**config.mk**
```make
export PLATFORM = ihp-sg13g2
export DESIGN_NAME = alu_cmd_sequencer
export DESIGN_NICKNAME = d
export VERILOG_FILES = /design/src/rtl/alu_pkg.sv /design/src/rtl/alu_cmd_fifo.sv /design/src/rtl/alu_cmd_sequencer.sv
export SDC_FILE = /design/constraint.sdc
export NUM_CORES = 1
export LEC_CHECK = 0
export ABC_AREA = 1
export BUFFER_PORTS_ARGS = -buffer_cell sg13g2_buf_2
export CORE_MARGIN = 24
export CORE_UTILIZATION = 32
export DETAILED_ROUTE_END_ITERATION = 8
export PLACE_DENSITY = 0.47
export SYNTH_ARGS = -nofsm -noshare
export SYNTH_HDL_FRONTEND = slang
export SYNTH_SLANG_ARGS = --single-unit
```
**constraint.sdc**
```tcl
create_clock -name clk -period 3.6 [get_ports clk]
set_input_delay 0 -clock clk [delete_from_list [all_inputs] [get_ports clk]]
set_output_delay 0 -clock clk [all_outputs]
set_load 0.02 [all_outputs]
```
**src/rtl/alu_pkg.sv**
```systemverilog
// Shared definitions for the ALU command sequencer: command codes, state
// encodings, one-hot selector widths, decode helpers and the idle drive pattern.
package alu_pkg;

  localparam int OP_W      = 3;
  localparam int SRC_W     = 2;
  localparam int DATA_W    = 8;
  localparam int IN_SEL_W  = 3;
  localparam int OUT_SEL_W = 7;
  localparam int ENTRY_W   = OP_W + SRC_W + 2 * DATA_W;

  localparam logic [OP_W-1:0] OP_AND  = 3'd0;
  localparam logic [OP_W-1:0] OP_OR   = 3'd1;
  localparam logic [OP_W-1:0] OP_XOR  = 3'd2;
  localparam logic [OP_W-1:0] OP_NOT  = 3'd3;
  localparam logic [OP_W-1:0] OP_ADD  = 3'd4;
  localparam logic [OP_W-1:0] OP_SUB  = 3'd5;
  localparam logic [OP_W-1:0] OP_MUL  = 3'd6;
  localparam logic [OP_W-1:0] OP_RSVD = 3'd7;

  localparam logic [SRC_W-1:0] SRC_PERSIST = 2'd0;
  localparam logic [SRC_W-1:0] SRC_LOAD    = 2'd1;
  localparam logic [SRC_W-1:0] SRC_CLEAR   = 2'd2;
  localparam logic [SRC_W-1:0] SRC_RSVD    = 2'd3;

  localparam logic [1:0] S_IDLE  = 2'b00;
  localparam logic [1:0] S_ISSUE = 2'b01;
  localparam logic [1:0] S_WAIT  = 2'b10;
  localparam logic [1:0] S_ERROR = 2'b11;

  // Accumulator AND 8'hFF leaves the accumulator untouched.
  localparam logic [IN_SEL_W-1:0]  IDLE_IN_SEL  = 3'b001;
  localparam logic [OUT_SEL_W-1:0] IDLE_OUT_SEL = 7'b0000001;
  localparam logic [DATA_W-1:0]    IDLE_NUM1    = 8'h00;
  localparam logic [DATA_W-1:0]    IDLE_NUM2    = 8'hFF;

  typedef struct packed {
    logic [OP_W-1:0]   op;
    logic [SRC_W-1:0]  src;
    logic [DATA_W-1:0] num1;
    logic [DATA_W-1:0] num2;
  } cmd_t;

  function automatic logic [OUT_SEL_W-1:0] op_onehot(input logic [OP_W-1:0] op);
    logic [OUT_SEL_W-1:0] oh;
    case (op)
      OP_AND:  oh = 7'b0000001;
      OP_OR:   oh = 7'b0000010;
      OP_XOR:  oh = 7'b0000100;
      OP_NOT:  oh = 7'b0001000;
      OP_ADD:  oh = 7'b0010000;
      OP_SUB:  oh = 7'b0100000;
      OP_MUL:  oh = 7'b1000000;
      default: oh = '0;
    endcase
    return oh;
  endfunction

  function automatic logic [IN_SEL_W-1:0] src_onehot(input logic [SRC_W-1:0] src);
    logic [IN_SEL_W-1:0] oh;
    case (src)
      SRC_PERSIST: oh = 3'b001;
      SRC_LOAD:    oh = 3'b010;
      SRC_CLEAR:   oh = 3'b100;
      default:     oh = '0;
    endcase
    return oh;
  endfunction

endpackage

```
**src/rtl/alu_cmd_fifo.sv**
```systemverilog
// Synchronous command FIFO; pointers carry an extra wrap bit to tell full from empty.
module alu_cmd_fifo #(
  parameter int DEPTH = 4,
  parameter int W     = 21
) (
  input  logic         clk,
  input  logic         rst_n,
  input  logic         push_i,
  input  logic         pop_i,
  input  logic [W-1:0] wdata_i,
  output logic [W-1:0] rdata_o,
  output logic         full_o,
  output logic         empty_o
);

  localparam int AW = (DEPTH > 1) ? $clog2(DEPTH) : 1;

  logic [AW:0]  wr_ptr_q, wr_ptr_d;
  logic [AW:0]  rd_ptr_q, rd_ptr_d;
  logic [W-1:0] mem_q [DEPTH];
  logic         do_push, do_pop;

  assign do_push = push_i && !full_o;
  assign do_pop  = pop_i && !empty_o;

  assign empty_o = (wr_ptr_q == rd_ptr_q);
  assign full_o  = (wr_ptr_q[AW] != rd_ptr_q[AW]) &&
                   (wr_ptr_q[AW-1:0] == rd_ptr_q[AW-1:0]);

  assign wr_ptr_d = do_push ? wr_ptr_q + (AW+1)'(1) : wr_ptr_q;
  assign rd_ptr_d = do_pop  ? rd_ptr_q + (AW+1)'(1) : rd_ptr_q;

  always_ff @(posedge clk or negedge rst_n) begin
    if (!rst_n) begin
      wr_ptr_q <= '0;
      rd_ptr_q <= '0;
    end else begin
      wr_ptr_q <= wr_ptr_d;
      rd_ptr_q <= rd_ptr_d;
    end
  end

  // Storage needs no reset: entries are only read behind a non-empty flag.
  always_ff @(posedge clk) begin
    if (do_push) mem_q[wr_ptr_q[AW-1:0]] <= wdata_i;
  end

  assign rdata_o = mem_q[rd_ptr_q[AW-1:0]];

endmodule

```
**src/rtl/alu_cmd_sequencer.sv**
```systemverilog
// Command front-end for the 8-bit accumulator ALU: FIFO, one-at-a-time issue, response.
// Optional ALU_SEQ_STATS_EN adds saturating done/error counters on stat_done/stat_err.
module alu_cmd_sequencer
  import alu_pkg::*;
#(
  parameter int FIFO_DEPTH  = 4,
  parameter int ALU_LATENCY = 1
) (
  input  logic                 clk,
  input  logic                 rst_n,
  input  logic                 cmd_valid,
  output logic                 cmd_ready,
  input  logic [OP_W-1:0]      cmd_op,
  input  logic [SRC_W-1:0]     cmd_src,
  input  logic [DATA_W-1:0]    cmd_num1,
  input  logic [DATA_W-1:0]    cmd_num2,
  output logic [IN_SEL_W-1:0]  alu_in_selector,
  output logic [OUT_SEL_W-1:0] alu_out_selector,
  output logic [DATA_W-1:0]    alu_num1,
  output logic [DATA_W-1:0]    alu_num2,
  input  logic [DATA_W-1:0]    alu_result,
  input  logic                 alu_overflow,
  output logic                 rsp_valid,
  output logic [DATA_W-1:0]    rsp_data,
  output logic                 rsp_error,
  input  logic                 err_clear,
  output logic                 busy,
  output logic [15:0]          stat_done,
  output logic [15:0]          stat_err
);

  logic [1:0]           state_q, state_d;
  logic [2:0]           cnt_q, cnt_d;
  logic [IN_SEL_W-1:0]  in_sel_q, in_sel_d;
  logic [OUT_SEL_W-1:0] out_sel_q, out_sel_d;
  logic [DATA_W-1:0]    num1_q, num1_d;
  logic [DATA_W-1:0]    num2_q, num2_d;
  logic                 rsp_valid_q, rsp_valid_d;
  logic [DATA_W-1:0]    rsp_data_q, rsp_data_d;
  logic                 rsp_err_q, rsp_err_d;

  logic                 fifo_push, fifo_pop, fifo_full, fifo_empty;
  logic [ENTRY_W-1:0]   fifo_rdata;
  cmd_t                 head;
  logic                 head_rsvd;

  assign cmd_ready = !fifo_full && (state_q != S_ERROR);
  assign fifo_push = cmd_valid && cmd_ready;
  assign fifo_pop  = (state_q == S_IDLE) && !fifo_empty;
  assign head      = cmd_t'(fifo_rdata);
  assign head_rsvd = (head.op == OP_RSVD) || (head.src == SRC_RSVD);

  alu_cmd_fifo #(
    .DEPTH (FIFO_DEPTH),
    .W     (ENTRY_W)
  ) u_fifo (
    .clk     (clk),
    .rst_n   (rst_n),
    .push_i  (fifo_push),
    .pop_i   (fifo_pop),
    .wdata_i ({cmd_op, cmd_src, cmd_num1, cmd_num2}),
    .rdata_o (fifo_rdata),
    .full_o  (fifo_full),
    .empty_o (fifo_empty)
  );

  always_comb begin
    state_d     = state_q;
    cnt_d       = cnt_q;
    in_sel_d    = in_sel_q;
    out_sel_d   = out_sel_q;
    num1_d      = num1_q;
    num2_d      = num2_q;
    rsp_valid_d = 1'b0;
    rsp_data_d  = rsp_data_q;
    rsp_err_d   = rsp_err_q;
    case (state_q)
      S_IDLE: begin
        if (!fifo_empty) begin
          if (head_rsvd) begin
            // Reserved codes are answered directly and never reach the ALU.
            rsp_valid_d = 1'b1;
            rsp_data_d  = '0;
            rsp_err_d   = 1'b1;
          end else begin
            state_d   = S_ISSUE;
            in_sel_d  = src_onehot(head.src);
            out_sel_d = op_onehot(head.op);
            num1_d    = head.num1;
            num2_d    = head.num2;
          end
        end
      end
      S_ISSUE: begin
        state_d = S_WAIT;
        cnt_d   = 3'(ALU_LATENCY);
      end
      S_WAIT: begin
        if (cnt_q <= 3'd1) begin
          rsp_valid_d = 1'b1;
          rsp_data_d  = alu_result;
          rsp_err_d   = alu_overflow;
          state_d     = alu_overflow ? S_ERROR : S_IDLE;
          in_sel_d    = IDLE_IN_SEL;
          out_sel_d   = IDLE_OUT_SEL;
          num1_d      = IDLE_NUM1;
          num2_d      = IDLE_NUM2;
        end else begin
          cnt_d = cnt_q - 3'd1;
        end
      end
      default: begin
        if (err_clear) state_d = S_IDLE;
      end
    endcase
  end

  always_ff @(posedge clk or negedge rst_n) begin
    if (!rst_n) begin
      state_q     <= S_IDLE;
      cnt_q       <= '0;
      in_sel_q    <= IDLE_IN_SEL;
      out_sel_q   <= IDLE_OUT_SEL;
      num1_q      <= IDLE_NUM1;
      num2_q      <= IDLE_NUM2;
      rsp_valid_q <= 1'b0;
      rsp_data_q  <= '0;
      rsp_err_q   <= 1'b0;
    end else begin
      state_q     <= state_d;
      cnt_q       <= cnt_d;
      in_sel_q    <= in_sel_d;
      out_sel_q   <= out_sel_d;
      num1_q      <= num1_d;
      num2_q      <= num2_d;
      rsp_valid_q <= rsp_valid_d;
      rsp_data_q  <= rsp_data_d;
      rsp_err_q   <= rsp_err_d;
    end
  end

  assign alu_in_selector  = in_sel_q;
  assign alu_out_selector = out_sel_q;
  assign alu_num1         = num1_q;
  assign alu_num2         = num2_q;
  assign rsp_valid        = rsp_valid_q;
  assign rsp_data         = rsp_data_q;
  assign rsp_error        = rsp_err_q;
  assign busy             = !((state_q == S_IDLE) && fifo_empty);

`ifdef ALU_SEQ_STATS_EN
  logic [15:0] done_q, done_d;
  logic [15:0] errc_q, errc_d;

  always_comb begin
    done_d = done_q;
    errc_d = errc_q;
    if (rsp_valid_q) begin
      if (done_q != 16'hFFFF) done_d = done_q + 16'd1;
      if (rsp_err_q && (errc_q != 16'hFFFF)) errc_d = errc_q + 16'd1;
    end
  end

  always_ff @(posedge clk or negedge rst_n) begin
    if (!rst_n) begin
      done_q <= '0;
      errc_q <= '0;
    end else begin
      done_q <= done_d;
      errc_q <= errc_d;
    end
  end

  assign stat_done = done_q;
  assign stat_err  = errc_q;
`else
  assign stat_done = '0;
  assign stat_err  = '0;
`endif

endmodule
```
==> impl_metrics.json, run 1 <==
{
  "status": "finished with violations",
  "violations": "fanout limit",
  "cts_max_path_buffers": 3,
  "netlist_area_um2": 11920,
  "grt_max_degree": 17,
  "synth_area_per_cell_um2": 15.50,
  "drcViolationCount": 0,
  "area_growth_syn_to_layout_pct": 26.42,
  "cts_tree": "built",
  "critPathRequiredTime_ns": 3.85,
  "ios": 104,
  "rsz0062_at_grt": "false",
  "drt-total-wl_um": 26240,
  "cts_max_level": 5,
  "yosysWarnings": 1,
  "nFillCells": 2315,
  "holdCritPathClass": "in2reg",
  "place_ws_ns": 1.530,
  "num_vias": 5374,
  "path_cells": "buf_1, buf_1, inv_2, nand3_1, nand3_1, nand2_1, nand2_1, nand2_2, buf_1, buf_1, nand3_1, nand2b_1, dlygate4sd3_1",
  "p_int_mw": 4.947,
  "max_slew_margin_pct": 82.15,
  "finalCritPeriodShare_pct": 61.87,
  "dpl.cell_count": 937,
  "finalNetCount": 1056,
  "period_minus_slack_ns": 2.227,
  "insertion_delay_ns": 0.37,
  "die_y_um": 241.0,
  "yosysTopAreaCell": "dfrbpq_1",
  "combPwrFrac_pct": 28.5,
  "max_freq_mhz": 448.9,
  "synth-seq-cells": 131,
  "maxSlewViolCount": 0,
  "drive_above_1_share_pct": 15.54,
  "antennaDiodeCount": 0,
  "fin_setup_tns_ns": 0,
  "cts_root_buf": "buf_8",
  "p_switching_mw": 2.058,
  "synthTopCellsByArea": "dfrbpq_1, nand2_1, nand3_1",
  "ir_drop_mv": 32.35,
  "crit_top_cell": "buf_1",
  "finClkSkew_ns": 0.003669,
  "power_frac_clock_pct": 26.5,
  "cp_max_fo": 8,
  "dpl.hpwl_um": 20410,
  "antenna_found_initial": 0,
  "ys_types": 33,
  "synthCells": 769,
  "clock_sinks": 131,
  "timing.hold.ws_ns": 0.1958,
  "switching_share_pct": 29.37,
  "viasPerCell": 5.253,
  "setup-violations-final": 0,
  "crit_path_max_incr_delay_ns": 0.36,
  "ys_seq_area_share_pct": 53.83,
  "start_util_pct": 32.69,
  "cap_violations": 0,
  "overflow": 0,
  "gp_congestion": 0.5083,
  "p_per_area_nw_per_um2": 464.9,
  "first_iter_violations": 165,
  "taps": 0,
  "detail_route.wl_per_cell_um": 25.65,
  "grt_pass1_wl_um": 39930,
  "netlist.area_leader.share_pct": 53.83,
  "grt_pass1_vias": 5871,
  "fin_cells": 1023,
  "cp-start-kind": "flop",
  "ant_nets": 0,
  "cts_made_buffers": 49,
  "final-hold-violation-count": 0,
  "gr-usage-all-layers_pct": 6.077,
  "endpoint_kind": "flop",
  "worstMarginPinSlew_ns": 0.4475,
  "core.rowCount": 50,
  "io_buffers": 71,
  "fp.dieArea_um2": 58090,
  "drtPass1Iterations": 4,
  "crit_type": "reg2reg",
  "core-area_um2": 36470,
  "synth_most_common_cell": "nand2_1",
  "p_leak_nw": 1416,
  "cp.arrival_ns": 2.48,
  "crit_slowest_cell": "dlygate4sd3_1",
  "seqPwrFrac_pct": 45.0,
  "worst_slack_ns": 1.373,
  "synth_common_cells": "nand2_1, dfrbpq_1, nand3_1, inv_1, o21ai_1",
  "drv_fanout": 1,
  "postCtsSetupBuffers": 0,
  "ys.flop_type": "dfrbpq_1",
  "die_w_um": 241.0,
  "clkTransAtPathRegs_ns": 0.03
}
critical path: cells and delay by family (launching register included):
family | cells | cell delay [ns]
and+or+nand+nor | 7 | 0.58
buffers and inverters | 6 | 1.27
DFF | 1 | 0.25
kinds of logic after synthesis:
logic type             after synthesis  share of synthesized area, %
AO/OA/AOI/OAI                       81                         6.710
XOR/XNOR                             7                        0.8522
buffers and inverters              136                         9.816
flip-flops                         131                         53.83
multiplexers                         1                        0.1522
other                                2                        0.1217
AND/OR/NAND/NOR                    411                         28.52
metrics by stage:
| step | power, mW | util (%) | instance area [um^2] |
|---|---|---|---|
| floorplan | 4.634 | - | 12750 |
| global placement | 5.174 | 35.64 | 13000 |
| detailed placement | 5.171 | 35.64 | 13000 |
| CTS | 7.083 | 41.33 | 15070 |
| global route | 7.457 | 41.33 | 15070 |
| finish | 7.006 | 41.33 | 15070 |
power by group through the flow:
stage               clock network, mW  logic (mW)  registers, mW
floorplan                           0        1.51           3.12
global placement                    0        1.99           3.18
detailed placement                  0        2.00           3.18
CTS                              1.88        2.03           3.16
global route                     1.96        2.29           3.21
finish                           1.86        2.00           3.15
layer usage:
| layer | GRT usage (%) | wire [um] |
|---|---|---|
| Metal2 | 14.71 | 14330 |
| Metal3 | 10.06 | 11690 |
| Metal4 | 0 | 221 |
| Metal5 | 0 | 0 |
area by class of cell:
cell class	count	area, um^2	area share [%]
flip-flops and latches	131	6418	42.58
multi-input cells	500	4320	28.66
repair buffers	166	1642	10.89
clock buffers	49	1504	9.980
tie cells	116	841.9	5.586
inverters	58	330.2	2.191
clock inverters	3	16.33	0.1083
placed cells by master (no fill, tap or decap), drive strengths merged:
cell,n
mux2,1
nor2,48
o21ai,52
nand3,82
buf,181
nand4,10
tielo,32
nor4,2
nand2b,8
dfrbpq,131
a21o,2
and2,1
and3,6
inv,61
a221oi,9
nand2,229
dlygate4sd3,34
tiehi,84
nor3,11
a21oi,13
xnor2,6
xor2,1
a22oi,5
nor2b,14
timing repair:
item                      CTS  global route
hold endpoints to repair  104             0
hold buffers               34             0
resized for setup           0             0
final timing paths:
check	start	end	slack, ns	cells after the start
setup / recovery	u_fifo.rd_ptr_q[1]	state_q[0]	1.37	13
hold / removal	alu_result[1]	rsp_data[1]	0.20	4
setup reg to reg	u_fifo.rd_ptr_q[1]	state_q[0]	1.37	13
hold reg to reg	u_fifo.rd_ptr_q[2]	u_fifo.rd_ptr_q[2]	0.28	1
max in group asynchronous	rst_n	u_fifo.wr_ptr_q[2]	2.35	6
min in group asynchronous	rst_n	alu_out_selector[0]	0.25	2
state kept, by name, summed over array words and instances, names as in the netlist:
name and cells:
rsp_data 8, rsp_error 1, u_fifo.wr_ptr_q 3, alu_num2 8, state_q 2, alu_out_selector 7
u_fifo.rd_ptr_q 3, cnt_q 3, alu_in_selector 3, u_fifo.mem_q 84, alu_num1 8, rsp_valid 1
No activity file was read; power rests on OpenSTA's default activity.
==> run 2, diff against run 1 <==
==> constraint.sdc (replaced) <==
create_clock -name clk -period 2.1 [get_ports clk]
set_input_delay 0 -clock clk [delete_from_list [all_inputs] [get_ports clk]]
set_output_delay 0 -clock clk [all_outputs]
set_load 0.02 [all_outputs]
==> run 2 against run 1 <==
Effect of this change:
- the flow still finishes with violations (fanout limit)
- clock power up 71%
- sequential share of layout area shrank 0.18 points
- count of clock-buffer cells in the layout stayed put
- final cell count is 0.78% higher
- hold slack worse by 0.0061 ns
- sequential cell count did not move
- fmax grew 20%
- first-iteration DRC count is 6.1% lower
- setup slack worse by 1.1 ns
- global-route usage fell by 0.11 points
- via count fell by 1.6%
- highest routed layer is now Metal5
==> impl_metrics.json, run 2 (synthesis results as in run 1) <==
{
  "cap_violations": 0,
  "dpl.hpwl_um": 20140,
  "die_w_um": 241.0,
  "start_util_pct": 32.69,
  "cts_root_buf": "buf_8",
  "final-hold-violation-count": 0,
  "crit_family": "buffers and inverters",
  "taps": 0,
  "fin_setup_tns_ns": 0,
  "cts_made_buffers": 49,
  "fp.dieArea_um2": 58090,
  "num_vias": 5289,
  "max_slew_margin_pct": 85.07,
  "crit_path_max_incr_delay_ns": 0.36,
  "detail_route.wl_per_cell_um": 24.94,
  "grt_max_degree": 17,
  "critPathRequiredTime_ns": 2.35,
  "largest_reg_flops": 84,
  "core.rowCount": 50,
  "status": "finished with violations",
  "worst_slack_ns": 0.2480,
  "endpoint_kind": "flop",
  "finClkSkew_ns": 0.004913,
  "setup-violations-final": 0,
  "crit_slowest_cell": "dlygate4sd3_1",
  "drt-total-wl_um": 25710,
  "path_cells": "buf_1, inv_4, buf_1, nand2b_1, nand3_1, nand3_1, nand2_1, nand2_1, nand2_2, buf_1, nand3_1, nand2b_1, dlygate4sd3_1",
  "place_ws_ns": 0.3447,
  "overflow": 0,
  "first_iter_violations": 155,
  "timing.hold.ws_ns": 0.1897,
  "insertion_delay_ns": 0.37,
  "crit_type": "reg2reg",
  "gp_congestion": 0.5077,
  "drv_fanout": 1,
  "postCtsSetupBuffers": 0,
  "worstMarginPinSlew_ns": 0.3743,
  "io_buffers": 71,
  "cts_max_level": 5,
  "ir_drop_mv": 14.67,
  "clkTransAtPathRegs_ns": 0.03,
  "rsz0062_at_grt": "false",
  "p_per_area_nw_per_um2": 792.9,
  "grt_pass1_vias": 5762,
  "rrSetupSlack_ns": 0.25,
  "ant_nets": 0,
  "maxSlewViolCount": 0,
  "post-route-util_pct": 41.51,
  "cp_max_fo": 8,
  "cts_max_path_buffers": 3,
  "drtPass1Iterations": 5,
  "cts-resized-gates": 0,
  "clock_sinks": 131,
  "antennaDiodeCount": 0,
  "violations": "fanout limit",
  "cp.buffers_inverters": 5,
  "dpl.cell_count": 945,
  "layout_commonest_cell": "nand2_1",
  "ios": 104,
  "area_growth_syn_to_layout_pct": 26.97,
  "finalCritPeriodShare_pct": 88.19,
  "cts_tree": "built",
  "layout_common_cells": "nand2_1, dfrbpq_1, tiehi",
  "cp-start-kind": "flop",
  "route.metal3.wl_um": 11630,
  "viasPerCell": 5.130,
  "finalNetCount": 1064,
  "die_y_um": 241.0,
  "grt_pass1_wl_um": 39240,
  "p_leak_nw": 1408,
  "wl_metal4_um": 275,
  "period_minus_slack_ns": 1.852,
  "gr-usage-all-layers_pct": 5.970,
  "drive_above_1_share_pct": 15.81,
  "core-area_um2": 36470,
  "max_freq_mhz": 540.0,
  "holdCritPathClass": "in2reg",
  "cp.arrival_ns": 2.10,
  "drcViolationCount": 0,
  "wl_metal2_um": 13790,
  "fin_cells": 1031,
  "antenna_found_initial": 0
}
run 2: cell types whose count changed in the layout (fill, tap and decap cells not counted), sizes merged:
cell  previous run  this run
buf            181       189
run 2: path summary, 6_finish.rpt:
path,cells past startpoint,end,start
setup / recovery,13,state_q[0],u_fifo.rd_ptr_q[0]
hold reg to reg,2,u_fifo.mem_q[2][19],u_fifo.mem_q[2][19]
hold / removal,4,rsp_data[4],alu_result[4]
min in group asynchronous,2,alu_out_selector[3],rst_n
setup reg to reg,13,state_q[0],u_fifo.rd_ptr_q[0]
max in group asynchronous,5,alu_num1[0],rst_n
run 2: through the flow:
| stage | power, mW | cell area (um^2) |
|---|---|---|
| 2_1_floorplan | 7.945 | 12750 |
| 3_3_place_gp | 8.859 | 13060 |
| 3_5_place_dp | 8.867 | 13060 |
| 4_1_cts | 12.15 | 15140 |
| 5_1_grt | 12.76 | 15140 |
| 6_report | 12.00 | 15140 |
run 2: worst min-delay path, cell delays in order:
cell and delay, ns:
dlygate4sd3_1 0.36, buf_2 0.07, nand4_1 0.04, nand2_1 0.05
run 2: where the power goes:
part           switching [mW]  total, mW  internal, mW
Combinational            2.15       3.43          1.28
Sequential              0.430       5.39          4.96
Clock                   0.924       3.18          2.26
run 2: cell type report:
class,instances,area [um^2]
clock buffer,49,1504
clock inverter,3,16.33
fill,2343,21330
inverter,58,330.2
multi-input combinational,500,4320
sequential,131,6418
tie,116,841.9
timing repair buffer,174,1707
run 2: per-layer routing:
metal / vias to the layer above / global-route usage, % / share of wire [%]
Metal1: 2960 / - / -
Metal2: 2289 / 14.29 / 54
Metal3: 36 / 10.02 / 45
Metal4: 4 / 0 / 1.1
Metal5: - / 0 / 0.062
run 2: what timing repair did:
action | 4_1_cts | 5_1_grt
endpoints found under the hold margin | 105 | 0
endpoints found under the setup margin | 0 | 0
hold buffers | 34 | 0
==> run 3, diff against run 2 <==
--- a/config.mk
+++ b/config.mk
@@ -11,6 +11,7 @@
 export CORE_UTILIZATION = 32
 export DETAILED_ROUTE_END_ITERATION = 8
 export PLACE_DENSITY = 0.47
+export REMOVE_ABC_BUFFERS = 1
 export SYNTH_ARGS = -nofsm -noshare
 export SYNTH_HDL_FRONTEND = slang
 export SYNTH_SLANG_ARGS = --single-unit
==> run 3 against run 2 <==
Effect of this change:
- the run still ends with fanout limit unresolved
- final cell count rose by 0.29%
- sequential share of layout area fell by 0.12 points
- wire length rose by 0.62%
- sequential power barely moved
- die area did not move
- total power barely moved
- via count rose by 0.83%
- first-iteration DRC count rose by 13%
- count of clock-buffer cells in the layout did not move
- fmax rose by 8.6%
- critical path type unchanged
- largest power group unchanged
==> impl_metrics.json, run 3 (synthesis results as in run 1) <==
{
  "status": "finished with violations",
  "violations": "fanout limit",
  "finClkSkew_ns": 0.007240,
  "layout_commonest_cell": "nand2_1",
  "cts_made_buffers": 49,
  "largest_reg_flops": 84,
  "area_growth_syn_to_layout_pct": 27.32,
  "cts_max_level": 5,
  "gp_congestion": 0.5214,
  "rrSetupSlack_ns": 0.39,
  "cts_root_buf": "buf_8",
  "ant_nets": 0,
  "drv_fanout": 1,
  "p_leak_nw": 1412,
  "grt_pass1_vias": 5776,
  "core-area_um2": 36470,
  "min_from": "alu_result[3]",
  "finalCritPeriodShare_pct": 81.20,
  "crit_type": "reg2reg",
  "cp.arrival_ns": 1.95,
  "final-hold-violation-count": 0,
  "drt-total-wl_um": 25870,
  "gr-usage-all-layers_pct": 6.034,
  "grt_pass1_wl_um": 39630,
  "num_vias": 5333,
  "critPathRequiredTime_ns": 2.35,
  "cts-resized-gates": 0,
  "ir_drop_mv": 15.49,
  "detail_route.wl_per_cell_um": 25.02,
  "start_util_pct": 32.69,
  "power_mw": 12.00,
  "dpl_cell_area_um2": 13100,
  "p_per_area_nw_per_um2": 790.7,
  "layout_common_cells": "nand2_1, dfrbpq_1, tiehi",
  "taps": 0,
  "viasPerCell": 5.158,
  "finalNetCount": 1067,
  "drcViolationCount": 0,
  "io_buffers": 71,
  "insertion_delay_ns": 0.37,
  "worstMarginPinSlew_ns": 0.3132,
  "endpoint_kind": "flop",
  "fin_setup_tns_ns": 0,
  "drtPass1Iterations": 4,
  "die_w_um": 241.0,
  "clkTransAtPathRegs_ns": 0.02,
  "antenna_found_initial": 0,
  "fp.dieArea_um2": 58090,
  "first_iter_violations": 175,
  "maxSlewViolCount": 0,
  "rr_worst_depth": 12,
  "place_ws_ns": 0.4047,
  "setup-violations-final": 0,
  "holdCritPathClass": "in2reg",
  "cts_tree": "built",
  "timing.hold.ws_ns": 0.1876,
  "cp-start-kind": "flop",
  "cts_max_path_buffers": 3,
  "period_minus_slack_ns": 1.705,
  "worst_slack_ns": 0.3947,
  "cap_violations": 0,
  "timing.rr.start": "u_fifo.rd_ptr_q[0]",
  "overflow": 0,
  "ios": 104,
  "max_slew_margin_pct": 87.51,
  "max_freq_mhz": 586.4,
  "r2r_end": "alu_out_selector[6]",
  "core.rowCount": 50,
  "rsz0062_at_grt": "false",
  "cp_max_fo": 8,
  "grt_max_degree": 17,
  "fin_area_um2": 15180,
  "hold-path-cell-count": 4,
  "drive_above_1_share_pct": 16.05,
  "dpl.hpwl_um": 20210,
  "antennaDiodeCount": 0,
  "postCtsSetupBuffers": 0,
  "die_y_um": 241.0,
  "hold_end": "rsp_data[3]",
  "clock_sinks": 131
}
-- run 3: final cells by class --
cell class / count / area [um^2]
inverter: 58 / 330.2
clock buffer: 49 / 1504
timing repair buffer: 177 / 1749
clock inverter: 3 / 16.33
tie: 116 / 841.9
multi-input combinational: 500 / 4320
sequential: 131 / 6418
fill: 2322 / 21290
-- run 3: repair_timing --
| item | CTS | global route |
|---|---|---|
| endpoints found under the setup margin | 0 | 0 |
| endpoints found under the hold margin | 99 | 0 |
| hold buffers | 34 | 0 |
-- run 3: layer usage --
layer / track usage, % / vias up / routed length [um]
Metal1: - / 2978 / -
Metal2: 14.02 / 2302 / 13670
Metal3: 10.46 / 51 / 11960
Metal4: 0 / 2 / 228
Metal5: 0 / - / 8
-- run 3: through the flow --
step	instances	utilization (%)
finish	1034	41.62
global route	1034	41.62
CTS	1034	41.62
detailed placement	948	35.93
global placement	948	35.93
floorplan	805	-
-- run 3: worst max-delay path, stage by stage, from the launching register on --
cell and delay [ns]:
dfrbpq_1 0.30, buf_1 0.24, nor2_1 0.08, nor2_1 0.07, nand2b_1 0.06, nand2_1 0.07
nand3_1 0.11, nand2_1 0.06, nand2_2 0.09, nand2_2 0.14, buf_1 0.23, nand2_1 0.09
nand2_1 0.04
-- run 3: report_power, final --
| group | switching (mW) | internal (mW) |
|---|---|---|
| Clock | 0.917 | 2.26 |
| Sequential | 0.443 | 4.96 |
| Combinational | 2.12 | 1.30 |
-- run 3: worst max path at each step --
stage / start / to / depth (start not counted)
after global routing: u_fifo.rd_ptr_q[0] / alu_out_selector[6] / 12
after floorplan: u_fifo.rd_ptr_q[0] / u_fifo.mem_q[3][0] / 6
after detailed placement: u_fifo.rd_ptr_q[0] / alu_out_selector[6] / 12
after CTS: u_fifo.rd_ptr_q[0] / alu_out_selector[6] / 12
after global placement: u_fifo.rd_ptr_q[1] / u_fifo.mem_q[2][12] / 10
final: u_fifo.rd_ptr_q[0] / alu_out_selector[6] / 12
